**config.mk**
```make
export PLATFORM = ihp-sg13g2
export DESIGN_NAME = rob_retire
export DESIGN_NICKNAME = d
export VERILOG_FILES = /design/src/rtl/rob_pkg.sv /design/src/rtl/rob_ptr.sv /design/src/rtl/rob_retire.sv
export SDC_FILE = /design/constraint.sdc
export NUM_CORES = 1
export LEC_CHECK = 0
export ABC_CLOCK_PERIOD_IN_PS = 1200
export BUFFER_PORTS_ARGS = -buffer_cell sg13g2_buf_4
export CAP_MARGIN = 20
export CORE_MARGIN = 24
export CORE_UTILIZATION = 57
export CTS_BUF_LIST = sg13g2_buf_4
export DETAILED_ROUTE_END_ITERATION = 7
export PLACE_DENSITY = 0.8
export SETUP_SLACK_MARGIN = 0.5
export SLEW_MARGIN = 20
export SYNTH_ARGS = -nofsm -noshare
export SYNTH_HDL_FRONTEND = slang
export SYNTH_SLANG_ARGS = --single-unit
```
**constraint.sdc**
```tcl
create_clock -name clk -period 1.2 [get_ports clk]
set_input_delay 0.06 -clock clk [delete_from_list [all_inputs] [get_ports clk]]
set_output_delay 0.06 -clock clk [all_outputs]
set_load 0.02 [all_outputs]
```
**src/rtl/rob_pkg.sv**
```systemverilog
// rob_pkg: shared ROB sizing constants and entry layout
package rob_pkg;
  localparam int ROB_DEPTH = 16;
  localparam int ROB_PTR_W = 4;
  localparam int AREG_W = 5;
  localparam int PREG_W = 6;
  localparam int CNT_W = 5;
  typedef struct packed {
    logic              valid;
    logic              done;
    logic [AREG_W-1:0] dr;
    logic [PREG_W-1:0] dr_p;
    logic [PREG_W-1:0] old_p;
  } rob_entry_t;
endpackage

```
**src/rtl/rob_ptr.sv**
```systemverilog
// rob_ptr: wrapping ROB pointer with increment enable and parallel load
module rob_ptr
  import rob_pkg::*;
(
  input  logic                 clk,
  input  logic                 rst,
  input  logic                 en_i,
  input  logic                 ld_i,
  input  logic [ROB_PTR_W-1:0] ld_val_i,
  output logic [ROB_PTR_W-1:0] ptr_o
);
  logic [ROB_PTR_W-1:0] ptr_q, ptr_d;
  // load wins over increment; increment wraps naturally at the pointer width
  always_comb ptr_d = ld_i ? ld_val_i : en_i ? ptr_q + 1'b1 : ptr_q;
  // pointer register
  always_ff @(posedge clk) ptr_q <= rst ? '0 : ptr_d;
  assign ptr_o = ptr_q;
endmodule

```
**src/rtl/rob_retire.sv**
```systemverilog
// rob_retire: 16-entry reorder buffer with in-order retire; flush port under ROB_FLUSH_EN
module rob_retire
  import rob_pkg::*;
(
  input  logic              clk,
  input  logic              rst,
  input  logic              alloc_valid,
  input  logic [AREG_W-1:0] alloc_dr,
  input  logic [PREG_W-1:0] alloc_dr_p,
  input  logic [PREG_W-1:0] alloc_old_p,
  output logic              alloc_ready,
  output logic [ROB_PTR_W-1:0] alloc_rob_num,
  input  logic              cmpl_valid,
  input  logic [ROB_PTR_W-1:0] cmpl_rob_num,
  output logic              ret_valid,
  output logic [AREG_W-1:0] ret_dr,
  output logic [PREG_W-1:0] ret_dr_p,
  output logic [PREG_W-1:0] ret_old_p,
  output logic              ret_free,
  output logic [CNT_W-1:0]  count
`ifdef ROB_FLUSH_EN
  ,
  input  logic              flush
`endif
);
  rob_entry_t ent_q [ROB_DEPTH];
  rob_entry_t ent_d [ROB_DEPTH];
  rob_entry_t hd;
  logic [ROB_PTR_W-1:0] head, tail;
  logic [CNT_W-1:0] count_q, count_d;
  logic fl, alloc_fire, ret_fire;
  logic ret_valid_q, ret_free_q;
  logic [AREG_W-1:0] ret_dr_q;
  logic [PREG_W-1:0] ret_dr_p_q, ret_old_p_q;
`ifdef ROB_FLUSH_EN
  assign fl = flush;
`else
  assign fl = 1'b0;
`endif
  assign hd = ent_q[head];
  assign alloc_ready = count_q != CNT_W'(ROB_DEPTH);
  assign alloc_rob_num = tail;
  assign alloc_fire = alloc_valid && alloc_ready && !fl;
  assign ret_fire = hd.valid && hd.done && !fl;
  rob_ptr u_head (.clk(clk), .rst(rst), .en_i(ret_fire), .ld_i(1'b0), .ld_val_i('0), .ptr_o(head));
  rob_ptr u_tail (.clk(clk), .rst(rst), .en_i(alloc_fire), .ld_i(fl), .ld_val_i(head), .ptr_o(tail));
  // entry updates: completion only marks live entries, then retire, then the new allocation
  always_comb begin
    ent_d = ent_q;
    if (cmpl_valid && ent_q[cmpl_rob_num].valid) ent_d[cmpl_rob_num].done = 1'b1;
    if (ret_fire) ent_d[head].valid = 1'b0;
    if (alloc_fire) ent_d[tail] = '{valid: 1'b1, done: alloc_dr == '0, dr: alloc_dr, dr_p: alloc_dr_p, old_p: alloc_old_p};
    if (fl) for (int i = 0; i < ROB_DEPTH; i++) ent_d[i].valid = 1'b0;
  end
  // occupancy counter; a full ROB never allocates so it cannot overflow
  always_comb count_d = fl ? '0 : count_q + CNT_W'(alloc_fire) - CNT_W'(ret_fire);
  // entry storage and occupancy
  always_ff @(posedge clk) begin
    if (rst) begin
      ent_q <= '{default: '0};
      count_q <= '0;
    end else begin
      ent_q <= ent_d;
      count_q <= count_d;
    end
  end
  // retire outputs: valid/free pulse for one cycle, fields hold until the next retire
  always_ff @(posedge clk) begin
    if (rst) begin
      ret_valid_q <= 1'b0;
      ret_free_q <= 1'b0;
      ret_dr_q <= '0;
      ret_dr_p_q <= '0;
      ret_old_p_q <= '0;
    end else begin
      ret_valid_q <= ret_fire;
      ret_free_q <= ret_fire && hd.dr != '0;
      if (ret_fire) begin
        ret_dr_q <= hd.dr;
        ret_dr_p_q <= hd.dr_p;
        ret_old_p_q <= hd.old_p;
      end
    end
  end
  assign ret_valid = ret_valid_q;
  assign ret_free = ret_free_q;
  assign ret_dr = ret_dr_q;
  assign ret_dr_p = ret_dr_p_q;
  assign ret_old_p = ret_old_p_q;
  assign count = count_q;
endmodule

```
==> impl_metrics.tcl, run 1 <==
set metrics [dict create \
    r2r-start "count[3]" \
    setup_slack_ps -563.3 \
    ctsRootBufferMaster "buf_4" \
    yosysUniqueCellTypes 37 \
    relSlewSlack_pct 85.88 \
    cpPeakStageDelay_ps 260 \
    dp_hpwl_mm 56.86 \
    final_core_utilization_pct 83.95 \
    grt_max_degree 17 \
    drcViolationCount 0 \
    fin_cells 2599 \
    cts_tree "done" \
    yosys.area_share.simple_pct 18.43 \
    antenna_found_initial 0 \
    h-tree-depth 4 \
    cp_slowest_cell "o21ai_1" \
    diodes 0 \
    power_leakage_nw 1150 \
    ant_nets 0 \
    ir_drop_mv 13.42 \
    core-area_um2 56250 \
    start_util_pct 58.39 \
    finalWeightedCongestion 0.5215 \
    violations "max-fanout violations, negative setup slack" \
    cap_violations 0 \
    cp_cell_sequence "or4_1 -> o21ai_1 -> buf_8 -> buf_8 -> buf_16 -> nor4_2 -> buf_8 -> buf_8 -> buf_16 -> nor3_1 -> a21oi_1" \
    dr.first_iter.drc_count 2824 \
    clock_sinks 336 \
    setup_violations 337 \
    synth.mux.area_fraction_pct 11.19 \
    avgSynthCellArea_um2 18.65 \
    drive_above_1_share_pct 41.36 \
    io_pins 54 \
    nets 2592 \
    first_global_vias 17260 \
    viasPerCell 7.654 \
    drv_slew 0 \
    cts_hold_buf 19 \
    synth_compound_area_share_pct 10.61 \
    grt_pass1_wl_mm 144.7 \
    clk_pin_slew_ps 60 \
    clk_latency_ps 470 \
    powerDensity_nw_per_um2 490.9 \
    cp-end-kind "register" \
    drt_first_pass_iters 8 \
    cts_inserted_buffers 74 \
    post-route-min-period_ps 1763 \
    yosysWarnings 1 \
    yosysSeqAreaShare_pct 50.12 \
    critPathKind "register to register" \
    final_common_cell "tiehi" \
    area.growth.synth_to_final_pct 43.77 \
    ys_seq_elements 336 \
    crit_fanout 7 \
    crit_path_start "count[3]" \
    status "finished with violations" \
    pre_cts_slack_ps -487.5 \
    layout_common_cells "tiehi, dfrbpq_1, nand2_2, a21oi_2, buf_1" \
    dp_cells 2311 \
    die_h_um 288.0 \
    drv_fanout 1 \
    grt_use_total_pct 15.16 \
    critical_path_required_ps 1530 \
    period_share_pct 146.9 \
    synth-xor-area-share_pct 0.2652 \
    hold_violations 0 \
    hold_class "input port to register" \
    synth_comb_area_leader "simple AND/OR/NAND/NOR gates" \
    cp.arrival_ps 2090 \
    routedWlPerCell_um 48.45 \
    min-delay-start "cmpl_rob_num[3]" \
    worst_pin_slew_ps 354.1 \
    critPathLaunchType "register" \
    wl_mm 125.9 \
    syn-cell-area_um2 32840 \
    overflow 0 \
    core.rowCount 62 \
    dr_total_vias 19890 \
    worst_clock_skew_ps 35.30 \
    clockBufferDepth 3 \
    fmax_ghz 0.5671 \
    die_w_um 288.0 \
    io_buffers 53 \
    dieArea_um2 82970 \
    num_tap_cells 0 \
    rsz0062_at_grt "yes" \
    crit_top_cell "buf_8" \
    synthCells 1761 \
]
-- critical path: cells and delay by family, from the launching register on --
family	cells	cell delay (ps)
AO/OA/AOI/OAI	2	380
buffers and inverters	6	580
flip-flops	1	210
AND/OR/NAND/NOR	3	460
-- cell usage after synthesis (all sizes together) --
master    n  share of area (%)
a221oi    3               0.13
a21o      1              0.039
and4      1              0.044
inv       4              0.066
tiehi     1              0.022
and3      3               0.12
xnor2     4               0.18
a21oi   316                8.9
mux4     95                 11
nand2   499                 11
nor2     26               0.62
xor2      2              0.088
nand4     6               0.20
nand3b    5               0.19
or3       1              0.039
nor3     17               0.60
or4       2              0.088
a22oi     9               0.30
nand3    17               0.47
mux2      3               0.17
nand2b  130                3.6
nor2b    14               0.41
nor4     16               0.89
buf     201                9.3
o21ai    44                1.2
or2       2              0.055
and2      3              0.083
dfrbpq  336                 50
-- metal layers --
metal	GRT usage [%]	wire length, um	up-vias
Metal1	-	-	7660
Metal2	37.13	52140	9397
Metal4	4.090	27060	167
Metal5	0.07342	1253	-
Metal3	21.37	45450	2670
-- repair_timing --
item | CTS | global route
setup buffers | 84 | 77
pin swaps | 196 | 147
endpoints found under the hold margin | 152 | 2
setup endpoints to repair | 365 | 365
resized for setup | 545 | 310
-- flip-flops by register name, indices dropped and copies added (netlist names) --
signal / cells
ent_q: 304
ret_free: 1
ret_dr: 5
count: 5
ret_dr_p: 6
u_tail.ptr_o: 4
ret_valid: 1
u_head.ptr_o: 4
ret_old_p: 6
-- cell families after synthesis --
| kind of cell | after synthesis |
|---|---|
| buf+inv | 205 |
| compound gates | 373 |
| simple gates | 742 |
| mux | 98 |
| xor+xnor | 6 |
| flops | 336 |
| other cells | 1 |
-- report_power, final --
group	total [W]	switching (W)	internal, W
combinational	0.00187	0.00112	0.000754
sequential	0.0153	0.0000691	0.0152
clock	0.00603	0.00345	0.00258
total	0.0232	0.00464	0.0185
-- stage by stage --
stage / total power, W / TNS [ps] / hold slack [ps] / instance area, um^2
detailed placement: 0.01653 / -101200 / 242.1 / 37690
floorplan: 0.01621 / -5928 / 248.5 / 36160
CTS: 0.02206 / -61890 / -32.33 / 44290
finish: 0.02318 / -128480 / 18.98 / 47220
global placement: 0.01651 / -88590 / 235.2 / 37690
global route: 0.02343 / -154800 / -1.810 / 47220
-- layout make-up --
type	instances	area, um^2
Clock buffer	81	1176
Clock inverter	27	166.9
Fill cell	1316	9028
Inverter	4	21.77
Multi-Input combinational cell	1219	15830
Sequential cell	336	16510
Tie cell	336	2439
Timing Repair Buffer	596	11070
-- path summary, 6_finish.rpt --
check | to | slack, ps | cells past startpoint
max | ent_q[189] | -560 | 11
min | ent_q[112] | 20 | 5
max reg2reg | ent_q[189] | -560 | 11
min reg2reg | ent_q[9] | 300 | 2
No activity file was read; power rests on OpenSTA's default activity.
==> run 2, diff against run 1 <==
--- a/config.mk
+++ b/config.mk
@@ -13,6 +13,7 @@
 export CTS_BUF_LIST = sg13g2_buf_4
 export DETAILED_ROUTE_END_ITERATION = 7
 export PLACE_DENSITY = 0.8
+export REMOVE_ABC_BUFFERS = 1
 export SETUP_SLACK_MARGIN = 0.5
 export SLEW_MARGIN = 20
 export SYNTH_ARGS = -nofsm -noshare
==> run 2 against run 1 <==
  * The run still ends with max-fanout violations, negative setup slack unresolved
  * Combinational power fell by 16%
  * Clock power fell by 5.0%
  * Critical path depth shrank 1
  * Sequential power barely moved
  * Power decreased by 2.5%
  * Register-to-register slack improved by 190 ps
  * Setup slack better by 190 ps
  * Critical path type unchanged
  * Highest routed layer unchanged
==> impl_metrics.tcl, run 2 (synthesized netlist as in run 1, its figures left out) <==
set metrics [dict create \
    power_leakage_nw 1168 \
    wl_metal3_mm 37.68 \
    cp_slowest_cell "or4_1" \
    worstReg2RegEnd "ent_q[151]" \
    cp.arrival_ps 1890 \
    largest_reg_flops 304 \
    wl_metal2_mm 48.49 \
    dr_total_vias 17870 \
    layout_common_cells "tiehi, dfrbpq_1, nand2_2, a21oi_2, nand2_1" \
    fin_setup_tns_ps -79550 \
    violations "max-fanout violations, negative setup slack" \
    ff2ff_path_depth 10 \
    fin_cells 2527 \
    overflow 0 \
    worst_pin_slew_ps 365.8 \
    area.growth.synth_to_final_pct 37.74 \
    critPathLaunchType "register" \
    min-delay-start "alloc_dr[0]" \
    crit_top_cell "buf_8" \
    ant_nets 0 \
    status "finished with violations" \
    hold_violations 0 \
    worst_clock_skew_ps 24.02 \
    rsz0062_at_grt "yes" \
    cap_violations 0 \
    post-route-min-period_ps 1576 \
    setup_violations 338 \
    cp.depth 10 \
    final_common_cell "tiehi" \
    highest_layer "Metal5" \
    routedWlPerCell_um 40.53 \
    drv_slew 0 \
    clock_sinks 336 \
    nets 2520 \
    grt_max_degree 17 \
    ir_drop_mv 9.374 \
    setup_slack_ps -375.8 \
    dr.first_iter.drc_count 1929 \
    wl_mm 102.4 \
    period_share_pct 131.3 \
    r2r-start "count[3]" \
    drcViolationCount 0 \
    io_pins 54 \
    critical_path_required_ps 1510 \
    cts_hold_buf 22 \
    largest_register "ent_q" \
    finalWeightedCongestion 0.4782 \
    critPathKind "register to register" \
    r2r_slack_ps -380 \
    cp_num_buf_inv 5 \
    first_global_vias 15970 \
    grt_pass1_wl_mm 125.3 \
    cts_tree "done" \
    die_h_um 288.0 \
    drt_first_pass_iters 5 \
    cp-end-kind "register" \
    antenna_found_initial 0 \
    viasPerCell 7.070 \
    crit_fanout 6 \
    h-tree-depth 4 \
    crit_family "buffers and inverters" \
    clk_latency_ps 440 \
    num_tap_cells 0 \
    worstHoldPathCells 5 \
    cts_inserted_buffers 77 \
    dp_hpwl_mm 52.80 \
    hold_class "input port to register" \
    hold_end "ent_q[93]" \
    clockBufferDepth 3 \
    fmax_ghz 0.6346 \
    ctsRootBufferMaster "buf_4" \
    io_buffers 53 \
    cp_cell_sequence "or4_1 -> o21ai_1 -> buf_2 -> buf_8 -> buf_8 -> nor4_2 -> buf_8 -> buf_1 -> nor4_2 -> a21oi_1" \
    drv_fanout 1 \
    dieArea_um2 82970 \
    timing.hold.ws_ps 36.59 \
    dp_cells 2296 \
    die_w_um 288.0 \
    drive_above_1_share_pct 38.35 \
    wl_metal4_mm 15.78 \
    powerDensity_nw_per_um2 499.4 \
    cpPeakStageDelay_ps 220 \
    core-area_um2 56250 \
    start_util_pct 58.39 \
    diodes 0 \
    relSlewSlack_pct 85.41 \
    core.rowCount 62 \
    grt_use_total_pct 12.86 \
    clk_pin_slew_ps 60 \
    final_core_utilization_pct 80.43 \
]
[run 2: cell count changes in the layout (fill, tap and decap cells not counted), moves of 7 or more]
| cell | before | now |
|---|---|---|
| buf_16 | 93 | 76 |
| dfrbpq_2 | 30 | 6 |
| buf_8 | 155 | 114 |
| a21oi_1 | 59 | 87 |
| nand2_1 | 208 | 201 |
| a21oi_2 | 257 | 229 |
| nand2_2 | 291 | 298 |
| dfrbpq_1 | 306 | 330 |
| buf_1 | 215 | 195 |
| buf_4 | 135 | 144 |
| buf_2 | 60 | 51 |
| inv_2 | 2 | 9 |
[run 2: metrics by stage]
| step | instance area, um^2 | worst slack, ps | power, W |
|---|---|---|---|
| 6_report | 45240 | -375.8 | 0.02259 |
| 5_1_grt | 45240 | -462.6 | 0.02294 |
| 4_1_cts | 42740 | -193.2 | 0.02188 |
| 3_5_place_dp | 37140 | -534.6 | 0.01646 |
| 3_3_place_gp | 37140 | -306.9 | 0.01643 |
| 2_1_floorplan | 32220 | -3219 | 0.01590 |
[run 2: how the worst max path moves through the flow]
| stage | from | to | slack [ps] |
|---|---|---|---|
| floorplan | u_head.ptr_o[0] | u_head.ptr_o[2] | -3220 |
| global placement | count[1] | ent_q[115] | -310 |
| detailed placement | u_head.ptr_o[1] | ret_old_p[1] | -530 |
| CTS | u_head.ptr_o[1] | ret_dr_p[5] | -190 |
| global route | count[3] | ent_q[151] | -460 |
| finish | count[3] | ent_q[151] | -380 |
[run 2: cell type report]
class / instances / area, um^2
multi-input cells: 1219 / 15660
inverters: 4 / 21.77
repair buffers: 521 / 9288
clock inverters: 30 / 179.6
flip-flops and latches: 336 / 16470
tie cells: 336 / 2439
fillers: 1676 / 11010
clock buffers: 81 / 1176
[run 2: where the power goes]
part	switching (W)	total, W	internal [W]
Combinational	0.000965	0.00157	0.000607
Clock	0.00315	0.00573	0.00257
Sequential	0.0000653	0.0153	0.0152
Total	0.00418	0.0226	0.0184
[run 2: what timing repair did]
action                     4_1_cts  5_1_grt
gates resized for setup        469      358
setup endpoints to repair      365      365
hold endpoints to repair       198        1
pin swaps                      260      130
setup buffers                   64       34
[run 2: worst register-to-register path: cells and delay by family (launching register included)]
family                 cells  stage delay (ps)
AOI/OAI and AO/OA          2              260
buffers and inverters      5              580
DFF                        1              200
and+or+nand+nor            3              410
[run 2: routing by layer]
layer | global-route usage, % | vias up
Metal1 | - | 7535
Metal3 | 18.05 | 1704
Metal5 | 0 | -
Metal2 | 32.92 | 8559
Metal4 | 2.212 | 68
